[config.mk]
export PLATFORM = ihp-sg13g2
export DESIGN_NAME = pe_adder_tree_acc
export DESIGN_NICKNAME = d
export VERILOG_FILES = /design/src/rtl/pe_adder_pkg.sv /design/src/rtl/pe_adder_tree_stage.sv /design/src/rtl/pe_adder_tree_acc.sv
export SDC_FILE = /design/constraint.sdc
export NUM_CORES = 1
export LEC_CHECK = 0
export BUFFER_PORTS_ARGS = -buffer_cell sg13g2_buf_2
export CORE_UTILIZATION = 62
export CTS_BUF_LIST = sg13g2_buf_4
export DETAILED_ROUTE_END_ITERATION = 7
export PLACE_DENSITY = 0.95
export SYNTH_ARGS = -nofsm -noshare
export SYNTH_HDL_FRONTEND = slang
export SYNTH_SLANG_ARGS = --single-unit
[constraint.sdc]
create_clock -name i_clk -period 4.4 [get_ports i_clk]
set_input_delay 0.88 -clock i_clk [delete_from_list [all_inputs] [get_ports i_clk]]
set_output_delay 0.88 -clock i_clk [all_outputs]
set_load 0.05 [all_outputs]
[src/rtl/pe_adder_pkg.sv]
// Shared definitions for the PE partial-product adder tree and accumulator.
//   - PE_MODE_PASS / PE_MODE_ACC: per-beat mode encoding on i_mode.
//   - tree_depth(): number of registered levels for a given input count.
//   - tree_off():   bit offset of a tree level inside the flattened level bus.
//   - sat_to_w():   signed saturation of a wide value to a narrower width.
package pe_adder_pkg;

    localparam logic PE_MODE_PASS = 1'b0;
    localparam logic PE_MODE_ACC  = 1'b1;

    // Widest value sat_to_w() can clamp. The accumulator's raw sum is
    // ACC_W + 2^SHIFT_W + 1 bits wide and must fit in this.
    localparam int unsigned SAT_MAX_W = 128;

    typedef struct packed {
        logic                 sat;
        logic [SAT_MAX_W-1:0] val;
    } sat_res_t;

    function automatic int unsigned tree_depth(input int unsigned n);
        return $clog2(n);
    endfunction

    // Level 0 is the raw input vector; level j holds (n_in >> j) sums of in_w + j bits.
    function automatic int unsigned tree_off(input int unsigned n_in, input int unsigned in_w,
                                             input int unsigned lvl);
        int unsigned off;
        off = 0;
        for (int unsigned i = 0; i < lvl; i++) begin
            off += (n_in >> i) * (in_w + i);
        end
        return off;
    endfunction

    // Clamp a signed value into the signed range of w bits (w >= 2).
    function automatic sat_res_t sat_to_w(input logic signed [SAT_MAX_W-1:0] val,
                                          input int unsigned w);
        logic signed [SAT_MAX_W-1:0] max_v;
        logic signed [SAT_MAX_W-1:0] min_v;
        sat_res_t                    res;
        max_v   = (SAT_MAX_W'(1) <<< (w - 1)) - SAT_MAX_W'(1);
        min_v   = ~max_v;
        res.sat = 1'b0;
        res.val = val;
        if (val > max_v) begin
            res.sat = 1'b1;
            res.val = max_v;
        end else if (val < min_v) begin
            res.sat = 1'b1;
            res.val = min_v;
        end
        return res;
    endfunction

endpackage

[src/rtl/pe_adder_tree_stage.sv]
// One registered level of the partial-product adder tree.
// Pairs adjacent signed inputs and registers their sign-extended sums, one bit wider than
// the inputs so the level cannot overflow. The beat sideband is delayed alongside.
//   i_clk, i_rst            clock, synchronous active-high reset
//   i_sum / o_sum           N_IN packed inputs of IN_W bits / N_IN/2 sums of IN_W+1 bits
//   i_valid, i_mode, i_shift, i_first, i_last  sideband in; o_* same sideband, one cycle later
module pe_adder_tree_stage
    import pe_adder_pkg::*;
#(
    parameter int unsigned N_IN    = 2,
    parameter int unsigned IN_W    = 8,
    parameter int unsigned SHIFT_W = 4
) (
    input  logic                             i_clk,
    input  logic                             i_rst,
    input  logic                             i_valid,
    input  logic                             i_mode,
    input  logic [SHIFT_W-1:0]               i_shift,
    input  logic                             i_first,
    input  logic                             i_last,
    input  logic [N_IN*IN_W-1:0]             i_sum,
    output logic                             o_valid,
    output logic                             o_mode,
    output logic [SHIFT_W-1:0]               o_shift,
    output logic                             o_first,
    output logic                             o_last,
    output logic [(N_IN/2)*(IN_W+1)-1:0]     o_sum
);

    localparam int unsigned N_OUT = N_IN / 2;
    localparam int unsigned OUT_W = IN_W + 1;

    logic [N_OUT*OUT_W-1:0] sum_d, sum_q;
    logic                   valid_d, valid_q;
    logic                   mode_d, mode_q;
    logic [SHIFT_W-1:0]     shift_d, shift_q;
    logic                   first_d, first_q;
    logic                   last_d, last_q;
    logic [IN_W-1:0]        op_a, op_b;

    always_comb begin
        sum_d = '0;
        op_a  = '0;
        op_b  = '0;
        for (int unsigned k = 0; k < N_OUT; k++) begin
            op_a = i_sum[(2*k)*IN_W +: IN_W];
            op_b = i_sum[(2*k+1)*IN_W +: IN_W];
            sum_d[k*OUT_W +: OUT_W] = {op_a[IN_W-1], op_a} + {op_b[IN_W-1], op_b};
        end
        valid_d = i_valid;
        mode_d  = i_mode;
        shift_d = i_shift;
        first_d = i_first;
        last_d  = i_last;
    end

    always_ff @(posedge i_clk) begin
        if (i_rst) begin
            sum_q   <= '0;
            valid_q <= 1'b0;
            mode_q  <= 1'b0;
            shift_q <= '0;
            first_q <= 1'b0;
            last_q  <= 1'b0;
        end else begin
            sum_q   <= sum_d;
            valid_q <= valid_d;
            mode_q  <= mode_d;
            shift_q <= shift_d;
            first_q <= first_d;
            last_q  <= last_d;
        end
    end

    assign o_sum   = sum_q;
    assign o_valid = valid_q;
    assign o_mode  = mode_q;
    assign o_shift = shift_q;
    assign o_first = first_q;
    assign o_last  = last_q;

endmodule

[src/rtl/pe_adder_tree_acc.sv]
// PE partial-product adder: pipelined binary adder tree followed by a shift-accumulate stage.
// Each beat's tree sum is shifted left by i_shift; PASS beats emit the saturated result
// directly, ACC beats build up a group that is emitted on its last beat.
//   i_clk, i_rst   clock, synchronous active-high reset
//   i_valid        beat present; i_prod holds N_IN packed signed products of IN_W bits
//   i_mode         PE_MODE_PASS / PE_MODE_ACC
//   i_shift        left shift for this beat's tree sum
//   i_first/i_last ACC group delimiters
//   o_valid        single-cycle result strobe; o_sum / o_sat hold between strobes
// Latency is tree_depth(N_IN) + 1 cycles; one beat per cycle, no backpressure.
// ACC_W + 2^SHIFT_W + 1 must not exceed SAT_MAX_W.
module pe_adder_tree_acc
    import pe_adder_pkg::*;
#(
    parameter int unsigned N_IN    = 16,
    parameter int unsigned IN_W    = 21,
    parameter int unsigned ACC_W   = 32,
    parameter int unsigned SHIFT_W = 4
) (
    input  logic                    i_clk,
    input  logic                    i_rst,
    input  logic                    i_valid,
    input  logic [N_IN*IN_W-1:0]    i_prod,
    input  logic                    i_mode,
    input  logic [SHIFT_W-1:0]      i_shift,
    input  logic                    i_first,
    input  logic                    i_last,
    output logic                    o_valid,
    output logic [ACC_W-1:0]        o_sum,
    output logic                    o_sat
);

    localparam int unsigned L     = tree_depth(N_IN);
    localparam int unsigned SUM_W = IN_W + L;
    localparam int unsigned T_W   = ACC_W + (1 << SHIFT_W);
    localparam int unsigned R_W   = T_W + 1;
    localparam int unsigned BUS_W = tree_off(N_IN, IN_W, L + 1);
    localparam int unsigned OFF_L = tree_off(N_IN, IN_W, L);

    // All tree levels flattened into one bus; level 0 is the raw input.
    logic [BUS_W-1:0]           tree_bus;
    logic [L:0]                 sb_valid, sb_mode, sb_first, sb_last;
    logic [(L+1)*SHIFT_W-1:0]   sb_shift;

    assign tree_bus[N_IN*IN_W-1:0]  = i_prod;
    assign sb_valid[0]              = i_valid;
    assign sb_mode[0]               = i_mode;
    assign sb_first[0]              = i_first;
    assign sb_last[0]               = i_last;
    assign sb_shift[SHIFT_W-1:0]    = i_shift;

    for (genvar j = 1; j <= L; j++) begin : g_lvl
        localparam int unsigned NJ      = N_IN >> (j - 1);
        localparam int unsigned WJ      = IN_W + j - 1;
        localparam int unsigned OFF_IN  = tree_off(N_IN, IN_W, j - 1);
        localparam int unsigned OFF_OUT = tree_off(N_IN, IN_W, j);

        pe_adder_tree_stage #(
            .N_IN    (NJ),
            .IN_W    (WJ),
            .SHIFT_W (SHIFT_W)
        ) u_stage (
            .i_clk   (i_clk),
            .i_rst   (i_rst),
            .i_valid (sb_valid[j-1]),
            .i_mode  (sb_mode[j-1]),
            .i_shift (sb_shift[(j-1)*SHIFT_W +: SHIFT_W]),
            .i_first (sb_first[j-1]),
            .i_last  (sb_last[j-1]),
            .i_sum   (tree_bus[OFF_IN +: NJ*WJ]),
            .o_valid (sb_valid[j]),
            .o_mode  (sb_mode[j]),
            .o_shift (sb_shift[j*SHIFT_W +: SHIFT_W]),
            .o_first (sb_first[j]),
            .o_last  (sb_last[j]),
            .o_sum   (tree_bus[OFF_OUT +: (NJ/2)*(WJ+1)])
        );
    end

    logic signed [SUM_W-1:0]    tree_sum;
    logic signed [T_W-1:0]      shifted;
    logic signed [ACC_W-1:0]    base;
    logic signed [R_W-1:0]      r_full;
    sat_res_t                   res;
    logic                       is_acc, cont, grp_sat_nx;

    logic signed [ACC_W-1:0]    acc_d, acc_q;
    logic                       open_d, open_q;
    logic                       grp_sat_d, grp_sat_q;
    logic                       out_valid_d, out_valid_q;
    logic [ACC_W-1:0]           out_sum_d, out_sum_q;
    logic                       out_sat_d, out_sat_q;

    assign tree_sum = tree_bus[OFF_L +: SUM_W];

    // Clamped result always fits in ACC_W; the upper bits only feed this reduction.
    logic unused_sat_hi;
    assign unused_sat_hi = ^res.val[SAT_MAX_W-1:ACC_W];

    always_comb begin
        is_acc  = (sb_mode[L] == PE_MODE_ACC);
        // An ACC beat without first on a closed group also starts a fresh group.
        cont    = is_acc && !sb_first[L] && open_q;
        shifted = T_W'(tree_sum) <<< sb_shift[L*SHIFT_W +: SHIFT_W];
        base    = cont ? acc_q : '0;
        r_full  = R_W'(base) + R_W'(shifted);
        res     = sat_to_w(SAT_MAX_W'(r_full), ACC_W);
        grp_sat_nx = (cont ? grp_sat_q : 1'b0) | res.sat;

        acc_d       = acc_q;
        open_d      = open_q;
        grp_sat_d   = grp_sat_q;
        out_valid_d = 1'b0;
        out_sum_d   = out_sum_q;
        out_sat_d   = out_sat_q;

        if (sb_valid[L]) begin
            if (!is_acc) begin
                // PASS leaves any open group untouched.
                out_valid_d = 1'b1;
                out_sum_d   = res.val[ACC_W-1:0];
                out_sat_d   = res.sat;
            end else if (sb_last[L]) begin
                out_valid_d = 1'b1;
                out_sum_d   = res.val[ACC_W-1:0];
                out_sat_d   = grp_sat_nx;
                acc_d       = '0;
                open_d      = 1'b0;
                grp_sat_d   = 1'b0;
            end else begin
                acc_d       = res.val[ACC_W-1:0];
                open_d      = 1'b1;
                grp_sat_d   = grp_sat_nx;
            end
        end
    end

    always_ff @(posedge i_clk) begin
        if (i_rst) begin
            acc_q       <= '0;
            open_q      <= 1'b0;
            grp_sat_q   <= 1'b0;
            out_valid_q <= 1'b0;
            out_sum_q   <= '0;
            out_sat_q   <= 1'b0;
        end else begin
            acc_q       <= acc_d;
            open_q      <= open_d;
            grp_sat_q   <= grp_sat_d;
            out_valid_q <= out_valid_d;
            out_sum_q   <= out_sum_d;
            out_sat_q   <= out_sat_d;
        end
    end

    assign o_valid = out_valid_q;
    assign o_sum   = out_sum_q;
    assign o_sat   = out_sat_q;

endmodule

==> results of run 1 <==
-- registers in the layout (all words and copies together) (netlist names) --
| signal | cells |
|---|---|
| o_sum | 32 |
| g_lvl.u_stage.o_shift | 16 |
| grp_sat_q | 1 |
| g_lvl.u_stage.o_sum | 341 |
| g_lvl.u_stage.o_last | 4 |
| g_lvl.u_stage.o_valid | 4 |
| open_q | 1 |
| o_sat | 1 |
| g_lvl.u_stage.o_mode | 4 |
| g_lvl.u_stage.o_first | 4 |
| o_valid | 1 |
| acc_q | 32 |
-- cell families after synthesis --
kind of cell              after synthesis  share of synthesized area (%)
AOI/OAI and AO/OA                     852                           13.3
xor gates and xnor gates              631                           14.3
buffers and inverters                 823                           9.80
DFF                                   441                           33.8
muxes                                  85                           3.60
other                                   1                         0.0114
and+or+nand+nor                      1902                           25.1
-- routing by layer --
metal	GRT usage, %	vias up
Metal4	0.480	6
Metal1	-	16200
Metal2	30.3	13300
Metal3	16.5	1124
Metal5	0	-
-- synthesized netlist by cell type, types with 41 or more instances --
cell type  instances
nand2_1          425
buf_1            590
a21o_1            96
nor4_1            43
or2_1            104
xnor2_1          494
nor2b_1           87
and3_1            41
o21ai_1          377
a21oi_1          257
and2_1           123
mux2_1            47
a22oi_1           63
inv_1            168
nor2_1           640
xor2_1           137
nand4_1           42
nand3_1          153
nand2b_1          66
a221oi_1          57
nor3_1           104
dfrbpq_1         441
-- final cells by class --
class | instances | area [um2] | share of cell area (%)
flip-flops and latches | 441 | 21600 | 31.7
clock inverters | 52 | 356 | 0.522
clock buffers | 97 | 1410 | 2.07
multi-input cells | 3470 | 36000 | 52.8
repair buffers | 549 | 4700 | 6.89
inverters | 170 | 929 | 1.36
tie cells | 441 | 3200 | 4.69
-- repair_timing --
action / CTS / global route
resized for setup: 0 / 1
endpoints found under the setup margin: 0 / 14
setup buffers: 0 / 5
-- worst max path at each step --
| stage | slack [ns] | to | from | depth (start not counted) |
|---|---|---|---|---|
| final | 0.33 | o_sum[24] | g_lvl[4].u_stage.o_shift[1] | 24 |
| after global routing | -0.02 | acc_q[30] | g_lvl[4].u_stage.o_shift[0] | 22 |
| after CTS | 0.29 | o_sum[24] | g_lvl[4].u_stage.o_shift[1] | 24 |
| after detailed placement | 0.33 | o_sum[24] | g_lvl[4].u_stage.o_shift[1] | 24 |
| after global placement | 0.55 | o_sum[25] | g_lvl[4].u_stage.o_shift[1] | 24 |
| after floorplan | 1.06 | g_lvl[1].u_stage.o_sum[130] | i_prod[231] | 21 |
-- cell usage in the layout (no fill, tap or decap), types with 161 or more instances in the layout --
master,n
nor2_1,640
xnor2_1,494
dfrbpq_1,441
tiehi,441
nand2_1,425
buf_2,386
o21ai_1,377
a21oi_1,257
inv_1,198
buf_1,161
-- power groups by stage --
stage	registers, mW	logic [mW]	clock network (mW)
final	6.49	2.62	1.87
after global routing	6.54	2.91	2.07
after CTS	6.48	2.60	1.90
after detailed placement	6.55	2.58	0
after global placement	6.52	2.48	0
after floorplan	6.30	2.38	0
-- per-stage QoR --
| stage | cell area (um2) | hold WS (ns) | instances | setup slack (ns) | setup TNS, ns |
|---|---|---|---|---|---|
| after floorplan | 67000 | 0.246 | 5175 | 1.06 | 0 |
| after detailed placement | 66400 | 0.248 | 5066 | 0.331 | 0 |
| final | 68200 | 0.255 | 5220 | 0.327 | 0 |
| after global placement | 66400 | 0.248 | 5066 | 0.550 | 0 |
| after CTS | 68100 | 0.259 | 5215 | 0.292 | 0 |
| after global routing | 68200 | 0.263 | 5220 | -0.0215 | -0.0989 |
==> reports/metrics.cfg, run 1 <==
[hold_path]
hold_end=g_lvl[3].u_stage.o_shift[1]
worstHoldPathType=reg2reg
hold_path_depth=1
holdCritStartpoint=g_lvl[2].u_stage.o_shift[1]

[cells_and_area]
final_core_util_pct=67.0
fillers=5042
final_nets=5513
diodes=0
area_growth_pct=6.77
drive_gt1_share_pct=9.98

[floorplan]
num_rows=84
core_um2=102000
dieArea_um2=127000
die_x_um=356
die_height_um=356
start_util_pct=62.7
tap_cells=0
io_pins=380

[worst_setup_path]
cpPeakStageDelay_ns=0.26
cp_common_cell=o21ai_1
cp_max_fo=8
r2r-start=g_lvl[4].u_stage.o_shift[1]
path_buf_inv=6
timing.rr.end=o_sum[24]
end_kind=flip-flop
path_delay_family=compound AO/OA/AOI/OAI gates
ff2ff_path_depth=24
start_kind=flip-flop
critPathKind=reg2reg
path_cells=buf_2, mux4_1, mux2_1, o21ai_1, a221oi_1, o21ai_1, a21oi_1, a221oi_1, nand2_1, o21ai_1, o21ai_1, a221oi_1, buf_1, buf_1, mux2_1, xor2_1, and2_1, nand4_1, buf_4, buf_1, buf_1, a21oi_1, o21ai_1, a21oi_1
cp_data_required_time_ns=4.79
crit_slowest_cell=dfrbpq_1
cp.arrival_ns=4.46
reg2reg_slack_ns=0.33

[global_routing]
grt_overflow_total=0
grt_usage_pct=11.5
grt_max_degree=17
grt_antenna_before_repair=0
grt_pass1_vias=29600
grt_pass1_wl_um=181000

[place]
gp_congestion=0.576
dp_hpwl_um=93500
io_buffers=379

[yosys]
netlist_area_um2=63800
avgSynthCellArea_um2=13.5
synth_top_area_share_pct=33.8
ys_seq_area_share_pct=33.8
synth_area_leaders=dfrbpq_1, xnor2_1, nor2_1
yosysUniqueCellTypes=38
synth_cells=4735
yosysTopAreaCell=dfrbpq_1
ys.flop_type=dfrbpq_1
ys_ff_latch=441
yosys_warnings=1

[timing]
fin_crit_sh_pct=92.6
drv_slew=0
min_period_ns=4.07
setup_viol=0
hold_viol=0
drv_fanout=1
finClkSkew_ns=0.0428
fmax_mhz=246
worst_slew_pin_slew_ns=0.619
relSlewSlack_pct=75.3

[drt]
top_layer=Metal5
drcViolationCount=0
vias_per_cell=5.86
routed_wl_um=114000
route.metal3.wl_um=44900
dr_total_vias=30600
metal4_length_um=6490
route.antenna.remaining_nets=0
drt-pass1-iter-count=5
wirelength_metal2_um=62400
wl_per_cell_um=21.8
first_iter_violations=2017

[clock_network]
cts.reportedPaths.clkPinSlew_ns=0.05
numCtsBuffers=94
cts_buffer_depth=3
insertion_delay_ns=0.53
htree_levels=4
clkSinkCount=441
cts_tree=done
ctsHoldBuffers=0
cts_root_buffer=buf_4

[pwr]
powerDensity_nw_per_um2=161
swShare_pct=25.8
seqPwrFrac_pct=59.1
share_comb_of_total_power_pct=23.9
ir_worst_vdd_mv=4.33
power.leakage_nw=2450
netSwitchingPower_mw=2.83
finalPower_mw=11.0
clockPowerShare_pct=17.1
p_int_mw=8.15

[status]
status=finished, violations left
violations=max-fanout violations

[flow_run]
maxCapViolCount=0

No activity file was read; power rests on OpenSTA's default activity.
==> run 2: changes to the inputs <==
Settings changed: REMOVE_ABC_BUFFERS from default to 1.
==> run 2 against run 1 <==
  * Routed wire length rose by 3.5%
  * Highest routed layer unchanged
  * The flow still finishes with violations (max-fanout violations)
  * Critical path depth fell by 1
  * Critical endpoint is now o_sum[5]
  * Design area is essentially flat
  * Register-to-register slack worse by 0.06 ns
==> reports/metrics.cfg, run 2 (synthesis gave the netlist of run 1 again) <==
[status]
status=finished, violations left
violations=max-fanout violations

[timing]
fin_crit_sh_pct=94.0
relSlewSlack_pct=82.8
drv_slew=0
min_period_ns=4.14
fmax_mhz=242
worst_hold_slack_ns=0.258
drv_fanout=1
worst_slew_pin_slew_ns=0.431
setup_viol=0
setup_ws_ns=0.263
rsz0062_at_grt=false
hold_viol=0
finClkSkew_ns=0.0369

[floorplan]
io_pins=380
die_x_um=356
core_um2=102000
num_rows=84
die_height_um=356
start_util_pct=62.7
tap_cells=0
dieArea_um2=127000

[cells_and_area]
layout_commonest_cell=nor2_1
diodes=0
largest_reg_flops=341
final_nets=5509
layout_common_cells=nor2_1, xnor2_1, dfrbpq_1, tiehi, nand2_1
drive_gt1_share_pct=10.0
area_growth_pct=6.69
design_area_um2=68100
fillers=4956

[worst_setup_path]
cp_common_cell=buf_1
cp-startpoint=g_lvl[4].u_stage.o_shift[2]
cp.arrival_ns=4.51
end_kind=flip-flop
path_buf_inv=7
r2r-start=g_lvl[4].u_stage.o_shift[2]
path_cells=buf_1, buf_1, buf_1, buf_1, mux4_1, xor2_1, a21oi_1, nand2b_1, nor3_1, nand2_1, nand2_1, and2_1, a221oi_1, buf_8, a22oi_1, xnor2_1, nand4_1, nor4_2, nor2_2, buf_8, buf_1, o21ai_1, a21oi_1
crit_slowest_cell=mux4_1
cp_max_fo=8
cpPeakStageDelay_ns=0.39
start_kind=flip-flop
path_delay_family=buffers and inverters
critPathKind=reg2reg
cp_data_required_time_ns=4.78

[drt]
wl_per_cell_um=22.6
first_iter_violations=2243
dr_total_vias=30700
drt-pass1-iter-count=5
vias_per_cell=5.90
drcViolationCount=0
routed_wl_um=118000
route.antenna.remaining_nets=0

[clock_network]
cts_root_buffer=buf_4
cts_buffer_depth=3
insertion_delay_ns=0.52
clkSinkCount=441
numCtsBuffers=93
cts.reportedPaths.clkPinSlew_ns=0.04
htree_levels=4
cts_tree=done

[pwr]
ir_worst_vdd_mv=8.18
power.leakage_nw=2470
powerDensity_nw_per_um2=160

[place]
io_buffers=379
dpl-instance-area_um2=66400
dp_hpwl_um=98000
gp_congestion=0.631
place_ws_ns=0.337

[global_routing]
grt_usage_pct=11.8
grt_antenna_before_repair=0
grt_overflow_total=0
grt_pass1_wl_um=184000
grt_pass1_vias=29200
grt_max_degree=17

[hold_path]
holdCritStartpoint=g_lvl[2].u_stage.o_mode
worstHoldPathType=reg2reg

[flow_run]
maxCapViolCount=0

run 2: cell types whose count changed in the layout (fill, tap and decap cells not counted):
cell / change
buf_1: -8
inv_4: -6
buf_2: +4
buf_8: +3
inv_1: -3
buf_4: -2
inv_2: +1
run 2: where the power goes:
group,total (mW),internal [mW],switching [mW]
Sequential,6.46,6.11,0.351
Clock,1.82,0.849,0.971
Combinational,2.64,1.18,1.46
Total,10.9,8.14,2.78
run 2: timing repair:
action                                  4_1_cts  5_1_grt
endpoints found under the setup margin        0       61
gates resized for setup                       0        1
hold buffers                                  0        0
setup buffers                                 0        1
hold endpoints to repair                      0        0
run 2: layout make-up:
| class | count | area (um2) | area share (%) |
|---|---|---|---|
| Sequential cell | 441 | 21600 | 31.7 |
| Clock buffer | 97 | 1410 | 2.07 |
| Multi-Input combinational cell | 3470 | 36000 | 52.8 |
| Tie cell | 441 | 3200 | 4.70 |
| Timing Repair Buffer | 546 | 4720 | 6.93 |
| Inverter | 170 | 929 | 1.36 |
| Clock inverter | 44 | 281 | 0.413 |
run 2: worst paths after layout:
path / endpoint / slack (ns) / cells after the start
max: o_sum[5] / 0.26 / 23
min: g_lvl[3].u_stage.o_mode / 0.26 / 1
max reg2reg: o_sum[5] / 0.26 / 23
min reg2reg: g_lvl[3].u_stage.o_mode / 0.26 / 1
run 2: per-layer routing:
metal	track usage (%)	vias up	part of all wire [%]	routed length [um]
Metal1	-	16200	-	-
Metal2	29.0	13400	50	59400
Metal5	0	-	0.039	46
Metal3	18.9	1127	44	52300
Metal4	0.356	5	5.1	6000
run 2: stage by stage:
| stage | std cells | utilization (%) | setup TNS (ns) | power, mW |
|---|---|---|---|---|
| 2_1_floorplan | 4522 | - | -33.51 | 8.35 |
| 3_5_place_dp | 5067 | 65.2 | 0 | 9.11 |
| 5_1_grt | 5209 | 66.9 | 0 | 11.4 |
| 6_report | 5209 | 66.9 | 0 | 10.9 |
| 3_3_place_gp | 5067 | 65.2 | 0 | 8.98 |
| 4_1_cts | 5208 | 66.9 | 0 | 10.9 |
==> run 3: changes to the inputs <==
Settings changed: ABC_AREA from default to 1, CORE_UTILIZATION 62 to 60.
==> run 3 against run 2 <==
  * The run still ends with max-fanout violations unresolved
  * Final cell count is 8.0% lower
  * Sequential share of layout area rose by 4.8 points
  * Design area shrank 13%
  * First-iteration DRC count down 38%
  * Die area decreased by 16%
  * Count of clock-buffer cells in the layout unchanged
  * Maximum frequency up 4.3%
  * Routed wire length down 21%
  * Via count shrank 18%
  * Setup slack gained 0.17 ns
==> reports/metrics.cfg, run 3 <==
[cells_and_area]
fillers=3983
layout_common_cells=nand2_1, nor2_1, dfrbpq_1, tiehi, inv_1
largest_reg_flops=341
area_growth_pct=15.9
final_nets=5086
drive_gt1_share_pct=16.8
diodes=0
design_area_um2=59200
layout_commonest_cell=nand2_1

[drt]
routed_wl_um=92800
wl_per_cell_um=19.4
vias_per_cell=5.28
drcViolationCount=0
route.antenna.remaining_nets=0
metal4_length_um=5150
route.metal3.wl_um=36300
wirelength_metal2_um=51300
dr_total_vias=25300
first_iter_violations=1400
drt-pass1-iter-count=7

[timing]
min_period_ns=3.96
rsz0062_at_grt=false
worst_slew_pin_slew_ns=0.331
drv_slew=0
relSlewSlack_pct=86.8
finClkSkew_ns=0.0248
fmax_mhz=252
setup_viol=0
drv_fanout=1
setup_tns_ns=0
hold_viol=0
fin_crit_sh_pct=90.1
worst_hold_slack_ns=0.263

[global_routing]
grt_pass1_wl_um=147000
grt_overflow_total=0
grt_usage_pct=11.2
grt_pass1_vias=24300
grt_max_degree=17
grt_antenna_before_repair=0

[yosys]
yosysUniqueCellTypes=37
synth_xor_area_share_pct=5.51
synth_cells=3794
netlist_area_um2=51100
synth_compound_area_share_pct=15.0
synthSimpleGateAreaFrac_pct=30.0
avgSynthCellArea_um2=13.5
synth_top_area_share_pct=42.3
ys_ff_latch=441
synth_commonest_cells=nand2_1, nor2_1, dfrbpq_1, inv_1, a21oi_1
synth_comb_area_leader=simple AND/OR/NAND/NOR gates
yosysTopAreaCell=dfrbpq_1
ys.flop_type=dfrbpq_1
synth_mux_area_share_pct=0.320
synth_area_leaders=dfrbpq_1, nand2_1, nor2_1
ys_seq_area_share_pct=42.3
yosys_warnings=1
synth.most_common_cell=nand2_1

[hold_path]
hold_end=g_lvl[3].u_stage.o_valid
holdCritStartpoint=g_lvl[2].u_stage.o_valid
hold_path_depth=1
worstHoldPathType=reg2reg

[worst_setup_path]
critPathKind=reg2reg
cp.arrival_ns=4.30
cp_data_required_time_ns=4.74
r2r-start=g_lvl[4].u_stage.o_shift[0]
cp_common_cell=nand2_2
path_delay_family=simple AND/OR/NAND/NOR gates
crit_slowest_cell=buf_1
cp_max_fo=8
timing.rr.end=acc_q[6]
cpPeakStageDelay_ns=0.25
end_kind=flip-flop
path_buf_inv=10
start_kind=flip-flop
reg2reg_slack_ns=0.44
ff2ff_path_depth=38

[clock_network]
htree_levels=4
ctsHoldBuffers=0
cts_tree=done
numCtsBuffers=92
cts_setup_buffers=0
cts_resized=0
insertion_delay_ns=0.47
cts.reportedPaths.clkPinSlew_ns=0.04
cts_root_buffer=buf_4
cts_buffer_depth=3
clkSinkCount=441

[floorplan]
die_x_um=327
start_util_pct=61.0
die_height_um=327
io_pins=380
dieArea_um2=107000
tap_cells=0
num_rows=76
core_um2=83700

[pwr]
power.leakage_nw=1860
powerDensity_nw_per_um2=165
ir_worst_vdd_mv=5.16

[status]
violations=max-fanout violations
status=finished, violations left

[place]
dpl-instance-area_um2=57500
gp_congestion=0.613
dp_hpwl_um=77000
io_buffers=379

[flow_run]
maxCapViolCount=0

## run 3: changes by cell type after synthesis, sizes merged, moves of 81 or more
cell,before,now
a21oi,259,435
a21o,96,15
buf,653,101
nor2b,87,223
xnor2,494,80
nand2,425,710
inv,170,401
nand3,153,43
## run 3: cells by family (layout without fill, tap and decap cells)
logic type                count (synthesis)  in the layout
buffers and inverters                   503           1059
other                                     1            441
DFF                                     441            441
muxes                                     9              9
AOI/OAI and AO/OA                       776            776
and+or+nand+nor                        1870           1870
xor gates and xnor gates                194            194
## run 3: cell type report
| class | count | area, um2 | area share (%) |
|---|---|---|---|
| sequential | 441 | 21600 | 36.5 |
| tie | 441 | 3200 | 5.41 |
| clock inverter | 47 | 303 | 0.512 |
| timing repair buffer | 514 | 4420 | 7.47 |
| clock buffer | 97 | 1410 | 2.38 |
| inverter | 401 | 2250 | 3.80 |
| multi-input combinational | 2849 | 26000 | 43.9 |
## run 3: power breakdown
group | switching, mW | internal [mW] | total, mW
sequential | 0.140 | 5.94 | 6.08
combinational | 1.16 | 0.755 | 1.92
clock | 0.943 | 0.853 | 1.80
## run 3: worst max-delay path by stage
stage	from	depth (start not counted)	endpoint	slack, ns
after global placement	i_prod[211]	34	g_lvl[1].u_stage.o_sum[130]	0.47
after CTS	g_lvl[4].u_stage.o_shift[0]	38	acc_q[6]	0.47
after global routing	g_lvl[4].u_stage.o_shift[0]	38	acc_q[6]	0.05
after floorplan	g_lvl[4].u_stage.o_shift[3]	41	acc_q[0]	0.73
final	g_lvl[4].u_stage.o_shift[0]	38	acc_q[6]	0.44
after detailed placement	i_prod[85]	32	g_lvl[1].u_stage.o_sum[64]	0.35
## run 3: worst reg2reg max path, delay by kind of cell, from the launching register on
family	cells	stage delay (ns)
AOI/OAI and AO/OA	7	0.71
xor gates and xnor gates	1	0.10
buffers and inverters	10	1.24
DFF	1	0.23
and+or+nand+nor	20	1.59
## run 3: through the flow
step,total power [mW],std cells,setup slack (ns),util [%]
2_1_floorplan,7.53,4132,0.730,-
3_3_place_gp,7.94,4646,0.472,68.7
3_5_place_dp,8.02,4646,0.354,68.7
4_1_cts,9.81,4790,0.474,70.7
5_1_grt,10.2,4790,0.0466,70.7
6_report,9.79,4790,0.436,70.7
## run 3: metal layers
layer	global-route usage, %	vias up	part of all wire (%)
Metal2	29.3	10600	55
Metal4	0.644	6	5.6
Metal5	0	-	0.022
Metal3	16.2	766	39
Metal1	-	13900	-
